**config.mk**
```make
export PLATFORM = ihp-sg13g2
export DESIGN_NAME = ddr3_cmd_ctrl
export DESIGN_NICKNAME = d
export VERILOG_FILES = /design/src/rtl/ddr3_ctrl_pkg.sv /design/src/rtl/ddr3_strobe_delay.sv /design/src/rtl/ddr3_cmd_ctrl.sv
export SDC_FILE = /design/constraint.sdc
export NUM_CORES = 1
export LEC_CHECK = 0
export BUFFER_PORTS_ARGS = -buffer_cell sg13g2_buf_4
export CELL_PAD_IN_SITES_DETAIL_PLACEMENT = 2
export CELL_PAD_IN_SITES_GLOBAL_PLACEMENT = 2
export CORE_UTILIZATION = 42
export CTS_CLUSTER_SIZE = 4
export DETAILED_ROUTE_END_ITERATION = 7
export HOLD_SLACK_MARGIN = 0.1
export PLACE_DENSITY = 0.88
export SLEW_MARGIN = 10
export SYNTH_ARGS = -nofsm -noshare
export SYNTH_HDL_FRONTEND = slang
export SYNTH_SLANG_ARGS = --single-unit
export TNS_END_PERCENT = 100
```
**constraint.sdc**
```tcl
create_clock -name clk -period 4.1 [get_ports clk]
set_input_delay 0.41 -clock clk [delete_from_list [all_inputs] [get_ports clk]]
set_output_delay 0.41 -clock clk [all_outputs]
set_load 0.005 [all_outputs]
```
**src/rtl/ddr3_ctrl_pkg.sv**
```systemverilog
// Shared types and helpers for the DDR3 closed-page command controller.
package ddr3_ctrl_pkg;

  // {cke, cs_n, ras_n, cas_n, we_n}
  typedef enum logic [4:0] {
    CMD_RESET = 5'b0_1111,
    CMD_NOP   = 5'b1_0111,
    CMD_ACT   = 5'b1_0011,
    CMD_RD    = 5'b1_0101,
    CMD_WR    = 5'b1_0100,
    CMD_PRE   = 5'b1_0010,
    CMD_REF   = 5'b1_0001,
    CMD_MRS   = 5'b1_0000
  } cmd_e;

  typedef enum logic [3:0] {
    ST_INIT_WAIT,
    ST_PREA,
    ST_RP_WAIT,
    ST_MRS0,
    ST_MRD_WAIT,
    ST_IDLE,
    ST_ACT,
    ST_RCD_WAIT,
    ST_RDWR,
    ST_RC_WAIT,
    ST_REF,
    ST_RFC_WAIT
  } state_e;

  localparam int unsigned A10 = 10;

  function automatic logic [4:0] cmd_bits(input cmd_e c);
    return c;
  endfunction

  function automatic logic [63:0] addr_field(input logic [63:0] a, input int unsigned lsb,
                                             input int unsigned w);
    return (a >> lsb) & ((64'd1 << w) - 64'd1);
  endfunction

  function automatic int unsigned tmax(input int unsigned a, input int unsigned b);
    return (a > b) ? a : b;
  endfunction

endpackage

```
**src/rtl/ddr3_strobe_delay.sv**
```systemverilog
// Fixed-latency single-bit delay line used to time the data-strobe pulses.
module ddr3_strobe_delay #(
  parameter int unsigned DEPTH = 6
) (
  input  logic clk,
  input  logic reset,
  input  logic din,
  output logic dout
);

  logic [DEPTH-1:0] pipe;

  always_ff @(posedge clk or posedge reset) begin
    if (reset) begin
      pipe <= '0;
    end else begin
      pipe[0] <= din;
      for (int unsigned i = 1; i < DEPTH; i++) pipe[i] <= pipe[i-1];
    end
  end

  assign dout = pipe[DEPTH-1];

endmodule

```
**src/rtl/ddr3_cmd_ctrl.sv**
```systemverilog
// Closed-page DDR3 command initiator: power-up, ACT -> RD/WR with auto-precharge,
// periodic refresh, and CL/CWL-timed data strobes.
module ddr3_cmd_ctrl
  import ddr3_ctrl_pkg::*;
#(
  parameter int unsigned    ROW_W   = 14,
  parameter int unsigned    COL_W   = 10,
  parameter int unsigned    BA_W    = 3,
  parameter int unsigned    T_INIT  = 500,
  parameter int unsigned    T_MRD   = 4,
  parameter int unsigned    T_RP    = 6,
  parameter int unsigned    T_RCD   = 6,
  parameter int unsigned    T_RC    = 20,
  parameter int unsigned    T_RFC   = 44,
  parameter int unsigned    T_REFI  = 3120,
  parameter int unsigned    CL      = 6,
  parameter int unsigned    CWL     = 5,
  parameter logic [ROW_W-1:0] MR0_VAL = 14'h0520
) (
  input  logic                        clk,
  input  logic                        reset,
  input  logic                        req_valid,
  output logic                        req_ready,
  input  logic                        req_write,
  input  logic [BA_W+ROW_W+COL_W-1:0] req_addr,
  output logic                        init_done,
  output logic                        cke,
  output logic                        cs_n,
  output logic                        ras_n,
  output logic                        cas_n,
  output logic                        we_n,
  output logic [BA_W-1:0]             ba,
  output logic [ROW_W-1:0]            addr,
  output logic                        wr_data_en,
  output logic                        rd_data_valid
);

  localparam int unsigned T_MAX  = tmax(tmax(tmax(T_INIT, T_RFC), tmax(T_RC, T_RCD)), tmax(T_RP, T_MRD));
  localparam int unsigned CNT_W  = $clog2(T_MAX) + 1;
  localparam int unsigned REFI_W = $clog2(T_REFI + 1);

  state_e              state, state_nxt;
  logic [CNT_W-1:0]    cnt, cnt_nxt;
  logic                cnt_done;
  logic [REFI_W-1:0]   refi_cnt;
  logic                refi_expire, refresh_pending;
  logic                handshake;
  logic                lat_write;
  logic [BA_W-1:0]     lat_bank, req_bank;
  logic [COL_W-1:0]    lat_col, req_col;
  logic [ROW_W-1:0]    req_row;
  cmd_e                cmd_nxt;
  logic [BA_W-1:0]     ba_nxt;
  logic [ROW_W-1:0]    addr_nxt;

  assign req_bank    = BA_W'(addr_field(64'(req_addr), ROW_W + COL_W, BA_W));
  assign req_row     = ROW_W'(addr_field(64'(req_addr), COL_W, ROW_W));
  assign req_col     = COL_W'(addr_field(64'(req_addr), 0, COL_W));
  assign cnt_done    = (cnt <= CNT_W'(1));
  assign refi_expire = init_done && (refi_cnt == REFI_W'(T_REFI - 1));
  assign req_ready   = (state == ST_IDLE) && !refresh_pending && !refi_expire;
  assign handshake   = req_valid && req_ready;

  always_ff @(posedge clk or posedge reset) begin
    if (reset) begin
      state                         <= ST_INIT_WAIT;
      cnt                           <= CNT_W'(T_INIT);
      {cke, cs_n, ras_n, cas_n, we_n} <= cmd_bits(CMD_RESET);
      ba                            <= '0;
      addr                          <= '0;
    end else begin
      state                         <= state_nxt;
      cnt                           <= cnt_nxt;
      {cke, cs_n, ras_n, cas_n, we_n} <= cmd_bits(cmd_nxt);
      ba                            <= ba_nxt;
      addr                          <= addr_nxt;
    end
  end

  always_comb begin
    state_nxt = state;
    unique case (state)
      ST_INIT_WAIT: if (cnt_done) state_nxt = ST_PREA;
      ST_PREA:      state_nxt = ST_RP_WAIT;
      ST_RP_WAIT:   if (cnt_done) state_nxt = ST_MRS0;
      ST_MRS0:      state_nxt = ST_MRD_WAIT;
      ST_MRD_WAIT:  if (cnt_done) state_nxt = ST_IDLE;
      ST_IDLE: begin
        if (refresh_pending || refi_expire) state_nxt = ST_REF;
        else if (handshake)                 state_nxt = ST_ACT;
      end
      ST_ACT:       state_nxt = ST_RCD_WAIT;
      ST_RCD_WAIT:  if (cnt_done) state_nxt = ST_RDWR;
      ST_RDWR:      state_nxt = ST_RC_WAIT;
      ST_RC_WAIT:   if (cnt_done) state_nxt = ST_IDLE;
      ST_REF:       state_nxt = ST_RFC_WAIT;
      ST_RFC_WAIT:  if (cnt_done) state_nxt = ST_IDLE;
      default:      state_nxt = ST_INIT_WAIT;
    endcase
  end

  // Counter is loaded as the command is issued and runs through the following wait
  // state, so each delay is measured from the command cycle itself.
  always_comb begin
    cnt_nxt = (cnt != '0) ? cnt - CNT_W'(1) : '0;
    if (state_nxt != state) begin
      unique case (state_nxt)
        ST_PREA: cnt_nxt = CNT_W'(T_RP);
        ST_MRS0: cnt_nxt = CNT_W'(T_MRD);
        ST_ACT:  cnt_nxt = CNT_W'(T_RCD);
        ST_RDWR: cnt_nxt = CNT_W'(T_RC - T_RCD);
        ST_REF:  cnt_nxt = CNT_W'(T_RFC);
        default: ;
      endcase
    end
  end

  always_comb begin
    cmd_nxt  = CMD_NOP;
    ba_nxt   = '0;
    addr_nxt = '0;
    unique case (state_nxt)
      ST_PREA: begin
        cmd_nxt       = CMD_PRE;
        addr_nxt[A10] = 1'b1;
      end
      ST_MRS0: begin
        cmd_nxt  = CMD_MRS;
        addr_nxt = MR0_VAL;
      end
      ST_ACT: begin
        cmd_nxt  = CMD_ACT;
        ba_nxt   = req_bank;
        addr_nxt = req_row;
      end
      ST_RDWR: begin
        cmd_nxt       = lat_write ? CMD_WR : CMD_RD;
        ba_nxt        = lat_bank;
        addr_nxt      = ROW_W'(lat_col);
        addr_nxt[A10] = 1'b1;
      end
      ST_REF:  cmd_nxt = CMD_REF;
      default: ;
    endcase
  end

  always_ff @(posedge clk or posedge reset) begin
    if (reset) begin
      init_done       <= 1'b0;
      refi_cnt        <= '0;
      refresh_pending <= 1'b0;
      lat_write       <= 1'b0;
      lat_bank        <= '0;
      lat_col         <= '0;
    end else begin
      if (state == ST_MRD_WAIT && state_nxt == ST_IDLE) init_done <= 1'b1;
      if (init_done)
        refi_cnt <= (refi_cnt == REFI_W'(T_REFI - 1)) ? '0 : refi_cnt + REFI_W'(1);
      // A single flag: an expiry while one refresh is already owed is absorbed.
      if (state_nxt == ST_REF) refresh_pending <= 1'b0;
      else if (refi_expire)    refresh_pending <= 1'b1;
      if (handshake) begin
        lat_write <= req_write;
        lat_bank  <= req_bank;
        lat_col   <= req_col;
      end
    end
  end

  ddr3_strobe_delay #(.DEPTH(CL)) u_rd_delay (
    .clk   (clk),
    .reset (reset),
    .din   (state == ST_RDWR && !lat_write),
    .dout  (rd_data_valid)
  );

  ddr3_strobe_delay #(.DEPTH(CWL)) u_wr_delay (
    .clk   (clk),
    .reset (reset),
    .din   (state == ST_RDWR && lat_write),
    .dout  (wr_data_en)
  );

endmodule

```
# Yosys cells after proc, flatten, opt, wreduce, memory -nomap -nowiden

Cells that the tools add are included.

Register bits after elaboration: 75
Word-level logic and storage cells: 75
Output and inout bits: 26
Input port bits: 31

Magnitude comparators: 1
Equality and inequality tests: 19
Add/subtract/negate cells: 2
Reductions and logical operators: 17
Mux-type cells: 19

Operator list:

| operator              | number |
|---|---|
| $pmux 10 s4           | 1 |
| $pmux 4 s10           | 1 |
| $pmux 10 s3           | 1 |
| $eq 4x3->1 const B    | 6 |
| $eq 4x4->1 const B    | 6 |
| $mux 4                | 6 |
| $mux 10               | 2 |
| $pmux 3 s5            | 1 |
| $add 12x1->12 const B | 1 |
| $eq 12x12->1 const B  | 1 |
| $eq 4x2->1 const B    | 3 |
| $mux 12               | 1 |
| $le 10x1->1 const B   | 1 |
| $reduce_bool 10->1    | 1 |
| $sub 10x1->10 const B | 1 |
| $eq 4x1->1 const B    | 2 |
| $logic_and 1x1->1     | 7 |
| $pmux 3 s2            | 1 |
| $reduce_or 3->1       | 2 |
| $logic_not 4->1       | 1 |
| $ne 4x4->1            | 1 |
| $logic_not 1->1       | 3 |
| $mux 1                | 3 |
| $mux 3                | 1 |
| other kinds (4)       | 4 |

# Depth between registers and ports, before layout

Gate-level depths: netlist of the first run.

Word-level depth: 12
Depth in mapped cells: 8
Depth with buffers taken out: 5

# Hierarchy

A second synthesis of the first run with hierarchy kept.

Cell total of the unflattened synthesis: 289
Area total of the unflattened synthesis: 5,831.2 µm²

By module, submodules not included:

| module                         | instances | cells an instance | seq. area each (µm²) | area each (µm²) |
|---|---|---|---|---|
| ddr3_cmd_ctrl                  | 1         | 276               | 3,135.3              | 5,277.8 |
| ddr3_strobe_delay (u_rd_delay) | 1         | 7                 | 293.9                | 301.2 |
| ddr3_strobe_delay (u_wr_delay) | 1         | 6                 | 244.9                | 252.2 |

# Least setup slack after synthesis of the first run

No wires, ideal clock.

Path kind: reg-to-output
Start point: register init_done
End point: output req_ready
Required time: 3.690 ns
Path slack: 2.923 ns
Cell stages (with the launch flop): 5
Data arrival time: 0.767 ns
Buffers on the path: 0
Cells stage by stage: dfrbpq_1 and4_1 and3_2 a21oi_2 and2_1

Cells in the longest elaborated chain, start to end: 3

Ends and longest elaborated chain:

| element                | RTL line             | source |
|---|---|---|
| from (decl)            | ddr3_cmd_ctrl.sv:26  | `output logic init_done,` |
| from (signal assigned) | ddr3_cmd_ctrl.sv:149 | `init_done <= 1'b0;` |
| from (signal assigned) | ddr3_cmd_ctrl.sv:156 | `if (state == ST_MRD_WAIT && state_nxt == ST_IDLE) init_done <= 1'b1;` |
| $logic_and 1x1->1      | ddr3_cmd_ctrl.sv:60  | `assign refi_expire = init_done && (refi_cnt == REFI_W'(T_REFI - 1));` |
| $logic_not 1->1        | ddr3_cmd_ctrl.sv:61  | `assign req_ready = (state == ST_IDLE) && !refresh_pending && !refi_expire;` |
| $logic_and 1x1->1      | ddr3_cmd_ctrl.sv:61  |  |
| to (decl)              | ddr3_cmd_ctrl.sv:23  | `output logic req_ready,` |

No other way between the ends.

# Final worst setup path of the first run

Ends and elaborated chain as after synthesis.

==> flow_summary_export.csv, run 1 <==
group,metric,value,unit
outcome,outcome,"complete, but fails checks",
outcome,violations,"fanout limit",
route,dr.pass1.iters,4,
global_route,track_usage,0.0708,
clock_tree,postCtsHoldBufs,0,
power,irDropWorstVdd,4.22,mV
worst_setup_path,reg2reg_from,"state[0]",
clock_tree,post_cts.resized_instances,0,
hold_path,worstHoldPathCells,0,
worst_setup_path,slowest_delay,0.26,ns
yosys,yosysSeqAreaShare,0.627,
yosys,synth_comb_area_leader,"simple AND/OR/NAND/NOR gates",
yosys,synth_flop_cell,"dfrbpq_1",
yosys,ys_warn_count,1,
clock_tree,h-tree-depth,4,
worst_setup_path,startpoint,"init_done",
hold_path,min_to,"u_rd_delay.pipe[2]",
hold_path,min_from,"u_rd_delay.pipe[1]",
worst_setup_path,endpoint_kind,"primary output",
floorplan,die_area,0.0234,sq mm
sta,setup_viol,0,
sta,drv_fanout,1,
global_route,grt_pass1_wl,18400,um
clock_tree,cts_tree,"done",
place,place_area,0.00669,sq mm
global_route,grt_pass1_vias,2620,
clock_tree,cts_setup_buffers,0,
layout,diodes,0,
route,drt_iter0_markers,85,
yosys,synth_area,0.00586,sq mm
worst_setup_path,ff2ff_setup_slack,2.43,ns
route,wirelength_metal2,6360,um
yosys,synth_common_cells,"75 x dfrbpq_1, 19 x nand2_1, 18 x nor2_1, 16 x and2_1, 15 x inv_1",
worst_setup_path,cp_cell_sequence,"and4_1 > and3_2 > a21oi_2 > and2_1 > buf_4",
global_route,antenna_found_initial,0,
route,wl_per_cell,31.5,um
sta,clock.fmax,580,MHz
clock_tree,clk_pin_slew,0.03,ns
sta,hold_viol_final,0,
yosys,synth_compound_area_frac,0.0836,
clock_tree,cts_buffers,17,
route,drc,0,
floorplan,core,0.0133,sq mm
floorplan,pin_count,57,
clock_tree,clockBufferDepth,2,
floorplan,die_w,153,um
layout,syn2layout_area_growth,21.3,%
yosys,muxShareOfSynthArea,0.0434,
route,routed-wl-metal3,5080,um
sta,finalMaxSlewViolations,0,
power,power.density,260,mW/mm^2
yosys,synth-seq-cells,75,
global_route,overflow,0,
layout,final_area,0.00711,sq mm
worst_setup_path,cp.required,3.69,ns
clock_tree,clock-root-buffer,"buf_4",
yosys,synth_cell_types,32,
layout,nNetsFinal,397,
route,routed-wl-metal4,204,um
sta,slew_headroom,0.838,
route,ant_nets,0,
sta,setup_tns,0,ns
yosys,synth_xor_xnor_area_share,0.0421,
yosys,yosys.area_share.simple,0.160,
global_route,grt_max_degree,17,
place,gp_routability_congestion,0.507,
floorplan,die_y,153,um
sta,fin_crit_sh,0.420,
floorplan,start_util,0.439,
route,avgViaCountPerCell,6.24,
place,dpl.hpwl,8770,um
worst_setup_path,worst-path-buf-inv,1,
worst_setup_path,reg2reg_to,"addr[0]",
worst_setup_path,crit_family,"simple AND/OR/NAND/NOR gates",
yosys,synth_most_common_cell,"dfrbpq_1",
yosys,synthTopCellsByArea,"dfrbpq_1 63%, mux2_1 4.3%, a21o_1 2.6%",
yosys,synth_area_per_cell,21.3,sq um
worst_setup_path,cpMaxStageDelayCell,"dfrbpq_1",
route,wirelength,11600,um
hold_path,hold_path_class,"reg -> reg",
sta,fin_crit,1.72,ns
worst_setup_path,critPathKind,"reg -> out",
sta,tightest_slew,0.405,ns
power,power_leakage,0.432,uW
sta,rsz0062_at_grt,"no",
clock_tree,clk_latency,0.33,ns
floorplan,num_rows,30,
clock_tree,cts_sinks,75,
worst_setup_path,path_max_fanout,7,
worst_setup_path,reg2reg_depth,7,
place,io_buffers,56,
yosys,synth_top_cell_by_area,"dfrbpq_1",
layout,drive_above_1_share,0.220,
yosys,syn_inst,275,
route,vias,2304,
flow_run,drv_cap,0,
floorplan,tapCellCount,0,
worst_setup_path,worstSetupStartpointType,"flip-flop",
yosys,synth_top_area_frac,0.627,
worst_setup_path,critPathArrivalTime,1.31,ns
sta,fin_worst_skew,0.00786,ns
[where the power goes]
part | total [uW] | internal [uW] | switching, uW
logic | 204 | 100 | 103
registers | 1150 | 1100 | 48.6
clock network | 492 | 297 | 195
total | 1840 | 1500 | 347
[area by class of cell]
type	instances	area, sq um
tie cells	2	14.5
multi-input cells	175	1930
clock inverters	5	27.2
flip-flops and latches	75	3670
repair buffers	80	987
fillers	773	6230
inverters	15	81.6
clock buffers	17	392
[registers in the layout, indices dropped and copies added (netlist names), 3 cells and up]
signal,cells
addr,14
ba,3
cnt,10
lat_bank,3
lat_col,10
refi_cnt,12
state,4
u_rd_delay.pipe,6
u_wr_delay.pipe,5
[kinds of logic after synthesis]
family	Yosys count
AOI/OAI and AO/OA	44
xor gates and xnor gates	17
buffers and inverters	24
DFF	75
muxes	14
other	1
and+or+nand+nor	100
[layer usage]
layer   share of wire  global-route usage
Metal5              0                   0
Metal4          0.018                   0
Metal3           0.44               0.108
Metal2           0.55               0.184
[worst max-delay path by stage]
stage,to,slack [ns],depth (start not counted)
finish,req_ready,2.38,5
global route,req_ready,2.24,4
CTS,req_ready,2.34,5
detailed placement,addr[7],2.46,8
global placement,lat_bank[1],2.50,7
floorplan,addr[0],2.18,1
[cells in the final DEF, fill, tap and decap left out, types with 4 or more instances in the layout]
cell      Yosys  routed
dfrbpq_1     75      75
buf_4         0      57
buf_1         2      24
inv_1        15      20
nand2_1      19      19
nor2_1       18      18
and2_1       16      16
buf_8         6      16
mux2_1       14      14
a21o_1       12      12
xnor2_1      10      10
nand3_1      10      10
o21ai_1      10      10
a21oi_1       8       8
a22oi_1       8       8
xor2_1        7       7
nor3_1        7       7
nand4_1       6       6
nand2b_1      5       5
nor2b_1       5       5
nor4_2        4       4
[stage by stage]
step | worst slack, ns | hold WS [ns] | utilization | cells | power [uW]
floorplan | 2.18 | 0.184 | - | 276 | 1290
global route | 2.24 | 0.193 | 0.533 | 369 | 1920
global placement | 2.50 | 0.185 | 0.501 | 347 | 1350
finish | 2.38 | 0.191 | 0.533 | 369 | 1840
CTS | 2.34 | 0.190 | 0.533 | 369 | 1860
detailed placement | 2.46 | 0.185 | 0.501 | 347 | 1360
(Power assumes the default switching activity.)
==> inputs of run 2 (changes only) <==
--- a/config.mk
+++ b/config.mk
@@ -5,14 +5,15 @@
 export SDC_FILE = /design/constraint.sdc
 export NUM_CORES = 1
 export LEC_CHECK = 0
+export ABC_AREA = 1
 export BUFFER_PORTS_ARGS = -buffer_cell sg13g2_buf_4
 export CELL_PAD_IN_SITES_DETAIL_PLACEMENT = 2
 export CELL_PAD_IN_SITES_GLOBAL_PLACEMENT = 2
-export CORE_UTILIZATION = 42
+export CORE_UTILIZATION = 37
 export CTS_CLUSTER_SIZE = 4
 export DETAILED_ROUTE_END_ITERATION = 7
 export HOLD_SLACK_MARGIN = 0.1
-export PLACE_DENSITY = 0.88
+export PLACE_DENSITY = 0.82
 export SLEW_MARGIN = 10
 export SYNTH_ARGS = -nofsm -noshare
 export SYNTH_HDL_FRONTEND = slang
==> constraint.sdc (replaced) <==
create_clock -name clk -period 1.6 [get_ports clk]
set_input_delay 0.16 -clock clk [delete_from_list [all_inputs] [get_ports clk]]
set_output_delay 0.16 -clock clk [all_outputs]
set_load 0.005 [all_outputs]
==> flow_summary_export.csv, run 2 <==
group,metric,value,unit
global_route,grt_pass1_wl,21700,um
outcome,violations,"fanout limit",
yosys,yosys.area_share.simple,0.194,
sta,setup_ws,0.0973,ns
yosys,synth_top_area_frac,0.646,
power,power.density,595,mW/mm^2
yosys,synth-seq-cells,75,
yosys,synth_comb_area_leader,"simple AND/OR/NAND/NOR gates",
flow_run,drv_cap,0,
yosys,synth_common_cells,"75 x dfrbpq_1, 53 x nand2_1, 42 x inv_1, 34 x o21ai_1, 22 x nor2_1",
yosys,synthTopCellsByArea,"dfrbpq_1 65%, nand2_1 6.8%, o21ai_1 5.4%",
place,place_area,0.00667,sq mm
clock_tree,h-tree-depth,4,
global_route,antenna_found_initial,0,
sta,finalMaxSlewViolations,0,
layout,num-fill-cells,904,
worst_setup_path,critPathKind,"reg -> reg",
layout,largestRegisters,"addr (14), refi_cnt (12)",
worst_setup_path,endpoint_kind,"flip-flop",
floorplan,pin_count,57,
global_route,grt_pass1_vias,2957,
worst_setup_path,critPathArrivalTime,1.70,ns
worst_setup_path,reg2reg_from,"state[3]",
global_route,overflow,0,
global_route,track_usage,0.0776,
layout,fin_cells,450,
route,wl_per_cell,31.1,um
yosys,synth_top_cell_by_area,"dfrbpq_1",
yosys,yosysSeqAreaShare,0.646,
yosys,synth_area,0.00569,sq mm
route,vias,2638,
route,drc,0,
place,dpl.cell_count,396,
layout,final_common_cell,"dfrbpq_1",
floorplan,start_util,0.381,
yosys,synth_area_per_cell,18.0,sq um
clock_tree,clk_pin_slew,0.04,ns
layout,final_area,0.00761,sq mm
layout,layout_common_cells,"75 x dfrbpq_1, 59 x buf_4, 52 x nand2_1",
sta,fin_crit,1.50,ns
layout,drive_above_1_share,0.202,
sta,slew_headroom,0.889,
place,io_buffers,56,
hold_path,min_from,"u_wr_delay.pipe[1]",
route,avgViaCountPerCell,5.86,
yosys,synth_most_common_cell,"dfrbpq_1",
layout,largest_register,"addr",
sta,tightest_slew,0.278,ns
route,drt_iter0_markers,109,
outcome,outcome,"complete, but fails checks",
floorplan,core,0.0149,sq mm
worst_setup_path,path_max_fanout,6,
yosys,synth_cell_types,27,
yosys,ys_warn_count,1,
sta,clock.fmax,665,MHz
yosys,synth_compound_area_frac,0.0756,
clock_tree,cts_sinks,75,
clock_tree,cts_buffers,17,
worst_setup_path,startpoint,"state[3]",
power,power_leakage,0.506,uW
layout,syn2layout_area_growth,33.8,%
yosys,synth_xor_xnor_area_share,0.0230,
sta,drv_fanout,1,
place,gp_routability_congestion,0.540,
worst_setup_path,cp_cell_sequence,"inv_1 > nand2_2 > nor3_2 > nand3_1 > nor2b_1 > buf_2 > buf_1 > nand2_1 > o21ai_1",
worst_setup_path,cpMaxStageDelayCell,"dfrbpq_1",
yosys,synth_flop_cell,"dfrbpq_1",
clock_tree,cts_tree,"done",
worst_setup_path,slowest_delay,0.21,ns
worst_setup_path,crit_family,"simple AND/OR/NAND/NOR gates",
hold_path,hold_path_class,"reg -> reg",
route,dr.pass1.iters,4,
layout,diodes,0,
power,irDropWorstVdd,12.6,mV
worst_setup_path,worst-path-buf-inv,3,
layout,largest_reg_flops,14,
yosys,syn_inst,316,
floorplan,tapCellCount,0,
place,preCtsSetupSlack,0.119,ns
worst_setup_path,worstSetupStartpointType,"flip-flop",
clock_tree,clockBufferDepth,2,
global_route,grt_max_degree,17,
floorplan,num_rows,32,
floorplan,die_area,0.0253,sq mm
sta,hold_viol_final,0,
worst_setup_path,cp.required,1.80,ns
sta,setup_viol,0,
place,dpl.hpwl,9050,um
clock_tree,clock-root-buffer,"buf_4",
route,wirelength,14000,um
route,ant_nets,0,
clock_tree,clk_latency,0.34,ns
sta,fin_worst_skew,0.00859,ns
layout,nNetsFinal,478,
floorplan,die_y,159,um
floorplan,die_w,159,um
sta,fin_crit_sh,0.939,
yosys,muxShareOfSynthArea,0.00638,
==> run 2: changes by cell type in the layout (fill, tap and decap cells not counted), sizes merged, moves of 5 or more <==
cell / previous run / this run
a21o: 12 / 1
a22oi: 8 / 0
and2: 16 / 2
buf: 97 / 105
dlygate4sd3: 0 / 30
inv: 20 / 48
mux2: 14 / 2
nand2: 19 / 54
nor2: 18 / 25
nor2b: 5 / 15
nor3: 7 / 12
o21ai: 10 / 34
xor2: 7 / 1
==> run 2: path summary, 6_finish.rpt <==
kind,to,slack (ns),depth (start not counted)
setup / recovery,ba[0],0.1,9
hold / removal,u_wr_delay.pipe[2],0.19,0
setup reg to reg,ba[0],0.1,9
hold reg to reg,u_wr_delay.pipe[2],0.19,0
max in group asynchronous,ba[0],0.51,5
min in group asynchronous,refi_cnt[10],0.48,3
==> run 2: metal layers <==
metal / vias to the layer above / global-route usage / routed length [um]
Metal1: 1332 / - / -
Metal4: 2 / 0.00464 / 286
Metal5: - / 0 / 1
Metal3: 31 / 0.0999 / 5060
Metal2: 1273 / 0.222 / 8650
==> run 2: report_power, final <==
part / switching, uW / total, uW / internal [uW]
Combinational: 281 / 512 / 231
Clock: 533 / 1300 / 763
Sequential: 48.7 / 2720 / 2670
==> run 2: cell families (layout without fill, tap and decap cells) <==
group,count (synthesis),after routing
other cells,1,2
xor+xnor,9,9
compound gates,47,47
simple gates,132,132
flops,75,75
buf+inv,50,183
mux,2,2
==> run 2: per-stage QoR <==
step	utilization	hold slack, ns	setup TNS (ns)	power, uW
floorplan	-	0.184	0	2990
detailed placement	0.447	0.185	0	3180
global placement	0.447	0.185	0	3160
CTS	0.507	0.109	0	4500
finish	0.510	0.194	0	4530
global route	0.510	0.194	-0.0529	4700
==> run 2: layout make-up <==
| class | instances | area (sq um) | share of cell area |
|---|---|---|---|
| Sequential cell | 75 | 3670 | 0.483 |
| Timing Repair Buffer | 118 | 1560 | 0.205 |
| Tie cell | 2 | 14.5 | 0.00191 |
| Multi-Input combinational cell | 190 | 1710 | 0.224 |
| Inverter | 43 | 240 | 0.0315 |
| Clock inverter | 5 | 27.2 | 0.00358 |
| Clock buffer | 17 | 392 | 0.0515 |
==> run 2: timing repair <==
action | in CTS | in global routing
endpoints found under the setup margin | 0 | 24
hold buffers | 29 | 1
endpoints found under the hold margin | 34 | 1
setup buffers | 0 | 2
resized for setup | 0 | 6
==> inputs of run 3 (changes only) <==
--- a/config.mk
+++ b/config.mk
@@ -13,7 +13,7 @@
 export CTS_CLUSTER_SIZE = 4
 export DETAILED_ROUTE_END_ITERATION = 7
 export HOLD_SLACK_MARGIN = 0.1
-export PLACE_DENSITY = 0.82
+export PLACE_DENSITY = 0.86
 export SLEW_MARGIN = 10
 export SYNTH_ARGS = -nofsm -noshare
 export SYNTH_HDL_FRONTEND = slang
==> flow_summary_export.csv, run 3 (synthesized netlist as in run 2, its figures left out) <==
group,metric,value,unit
outcome,outcome,"complete, but fails checks",
outcome,violations,"fanout limit",
route,vias,2799,
power,irDropWorstVdd,9.43,mV
place,gp_routability_congestion,0.529,
layout,nNetsFinal,480,
route,wl_per_cell,34.4,um
route,avgViaCountPerCell,6.19,
sta,setup_viol,0,
global_route,grt_max_degree,17,
worst_setup_path,reg2reg_to,"addr[3]",
route,ant_nets,0,
sta,fin_crit,1.57,ns
sta,slew_headroom,0.876,
floorplan,num_rows,32,
floorplan,tapCellCount,0,
worst_setup_path,critPathArrivalTime,1.73,ns
hold_path,hold_path_class,"reg -> reg",
sta,fin_worst_skew,0.00855,ns
worst_setup_path,startpoint,"state[0]",
sta,finalMaxSlewViolations,0,
floorplan,core,0.0149,sq mm
flow_run,drv_cap,0,
floorplan,die_area,0.0253,sq mm
sta,clock.fmax,638,MHz
layout,largestRegisters,"addr (14), refi_cnt (12)",
power,p_int,3670,uW
route,dr.pass1.iters,4,
sta,hold_ws,0.190,ns
clock_tree,clockBufferDepth,2,
power,seq_power_share,0.596,
sta,setup_ws,0.0329,ns
clock_tree,clock-root-buffer,"buf_4",
clock_tree,clk_pin_slew,0.04,ns
place,preCtsSetupSlack,0.00945,ns
power,power.density,601,mW/mm^2
worst_setup_path,worstSetupStartpointType,"flip-flop",
layout,drive_above_1_share,0.204,
floorplan,die_w,159,um
power,power_switching_share,0.200,
sta,hold_viol_final,0,
sta,drv_fanout,1,
layout,largest_reg_flops,14,
power,power_frac_clock,0.287,
sta,rsz0062_at_grt,"yes",
global_route,grt_pass1_vias,2928,
sta,tightest_slew,0.312,ns
worst_setup_path,reg2reg_depth,6,
worst_setup_path,path_max_fanout,8,
layout,largest_register,"addr",
clock_tree,cts_buffers,17,
clock_tree,h-tree-depth,4,
worst_setup_path,endpoint_kind,"flip-flop",
worst_setup_path,crit_path_end,"addr[3]",
sta,fin_crit_sh,0.979,
layout,final_common_cell,"dfrbpq_1",
global_route,track_usage,0.0852,
floorplan,start_util,0.381,
floorplan,die_y,159,um
worst_setup_path,critPathKind,"reg -> reg",
layout,diodes,0,
worst_setup_path,cp.required,1.76,ns
layout,num-fill-cells,890,
clock_tree,clk_latency,0.34,ns
route,drt_iter0_markers,180,
global_route,overflow,0,
floorplan,pin_count,57,
global_route,antenna_found_initial,1,
power,p_switching,915,uW
power,power_leakage,0.508,uW
place,dpl.hpwl,8770,um
worst_setup_path,reg2reg_from,"state[0]",
layout,syn2layout_area_growth,34.1,%
route,wirelength,15600,um
clock_tree,cts_sinks,75,
layout,layout_common_cells,"75 x dfrbpq_1, 58 x buf_4, 51 x nand2_1",
place,io_buffers,56,
route,drc,0,
worst_setup_path,ff2ff_setup_slack,0.03,ns
power,combPwrFrac,0.118,
global_route,grt_pass1_wl,23400,um
clock_tree,cts_tree,"done",
## run 3: layout make-up
class	instances	area, sq um	area share
clock inverter	5	27.2	0.00357
timing repair buffer	120	1560	0.205
multi-input combinational	190	1710	0.225
clock buffer	17	392	0.0514
inverter	43	240	0.0314
tie	2	14.5	0.00190
sequential	75	3670	0.482
## run 3: how the worst min path moves through the flow
| stage | startpoint | endpoint | slack, ns | depth (start not counted) |
|---|---|---|---|---|
| after floorplan | u_rd_delay.pipe[0] | u_rd_delay.pipe[1] | 0.18 | 0 |
| after global placement | u_rd_delay.pipe[1] | u_rd_delay.pipe[2] | 0.18 | 0 |
| after detailed placement | u_rd_delay.pipe[0] | u_rd_delay.pipe[1] | 0.19 | 0 |
| after CTS | u_wr_delay.pipe[1] | u_wr_delay.pipe[2] | 0.19 | 0 |
| after global routing | u_wr_delay.pipe[0] | u_wr_delay.pipe[1] | 0.18 | 0 |
| final | u_wr_delay.pipe[0] | u_wr_delay.pipe[1] | 0.19 | 0 |
## run 3: power by group through the flow
stage	Combinational (uW)	Clock, uW	Sequential (uW)
after floorplan	260	0	2730
after global placement	412	0	2740
after detailed placement	431	0	2750
after CTS	499	1290	2720
after global routing	587	1420	2740
final	539	1310	2730
## run 3: per-layer routing
| layer | share of wire | wire length (um) | up-vias | global-route usage |
|---|---|---|---|---|
| Metal1 | - | - | 1339 | - |
| Metal2 | 0.62 | 9690 | 1396 | 0.252 |
| Metal3 | 0.35 | 5440 | 60 | 0.104 |
| Metal4 | 0.027 | 418 | 4 | 0.00374 |
| Metal5 | 0.00019 | 3 | - | 0 |
## run 3: what timing repair did
action,4_1_cts,5_1_grt
endpoints found under the setup margin,19,27
pin swaps,0,2
gates cloned,0,0
setup buffers,0,3
resized for setup,3,6
hold endpoints to repair,33,0
hold buffers,30,0
## run 3: critical path, stage by stage (launching register included)
cell and delay [ns]:
dfrbpq_1 0.24, inv_1 0.16, nor3_1 0.26, nor2b_2 0.21
inv_1 0.14, buf_2 0.17, o21ai_1 0.22
## run 3: metrics by stage
step	cells	TNS (ns)	area (sq um)	power (uW)	util
finish	452	0	7620	4580	0.511
global route	452	-0.0877	7620	4740	0.511
CTS	449	0	7580	4510	0.508
global placement	397	0	6670	3150	0.447
floorplan	317	0	5700	2990	-
detailed placement	397	0	6670	3180	0.447
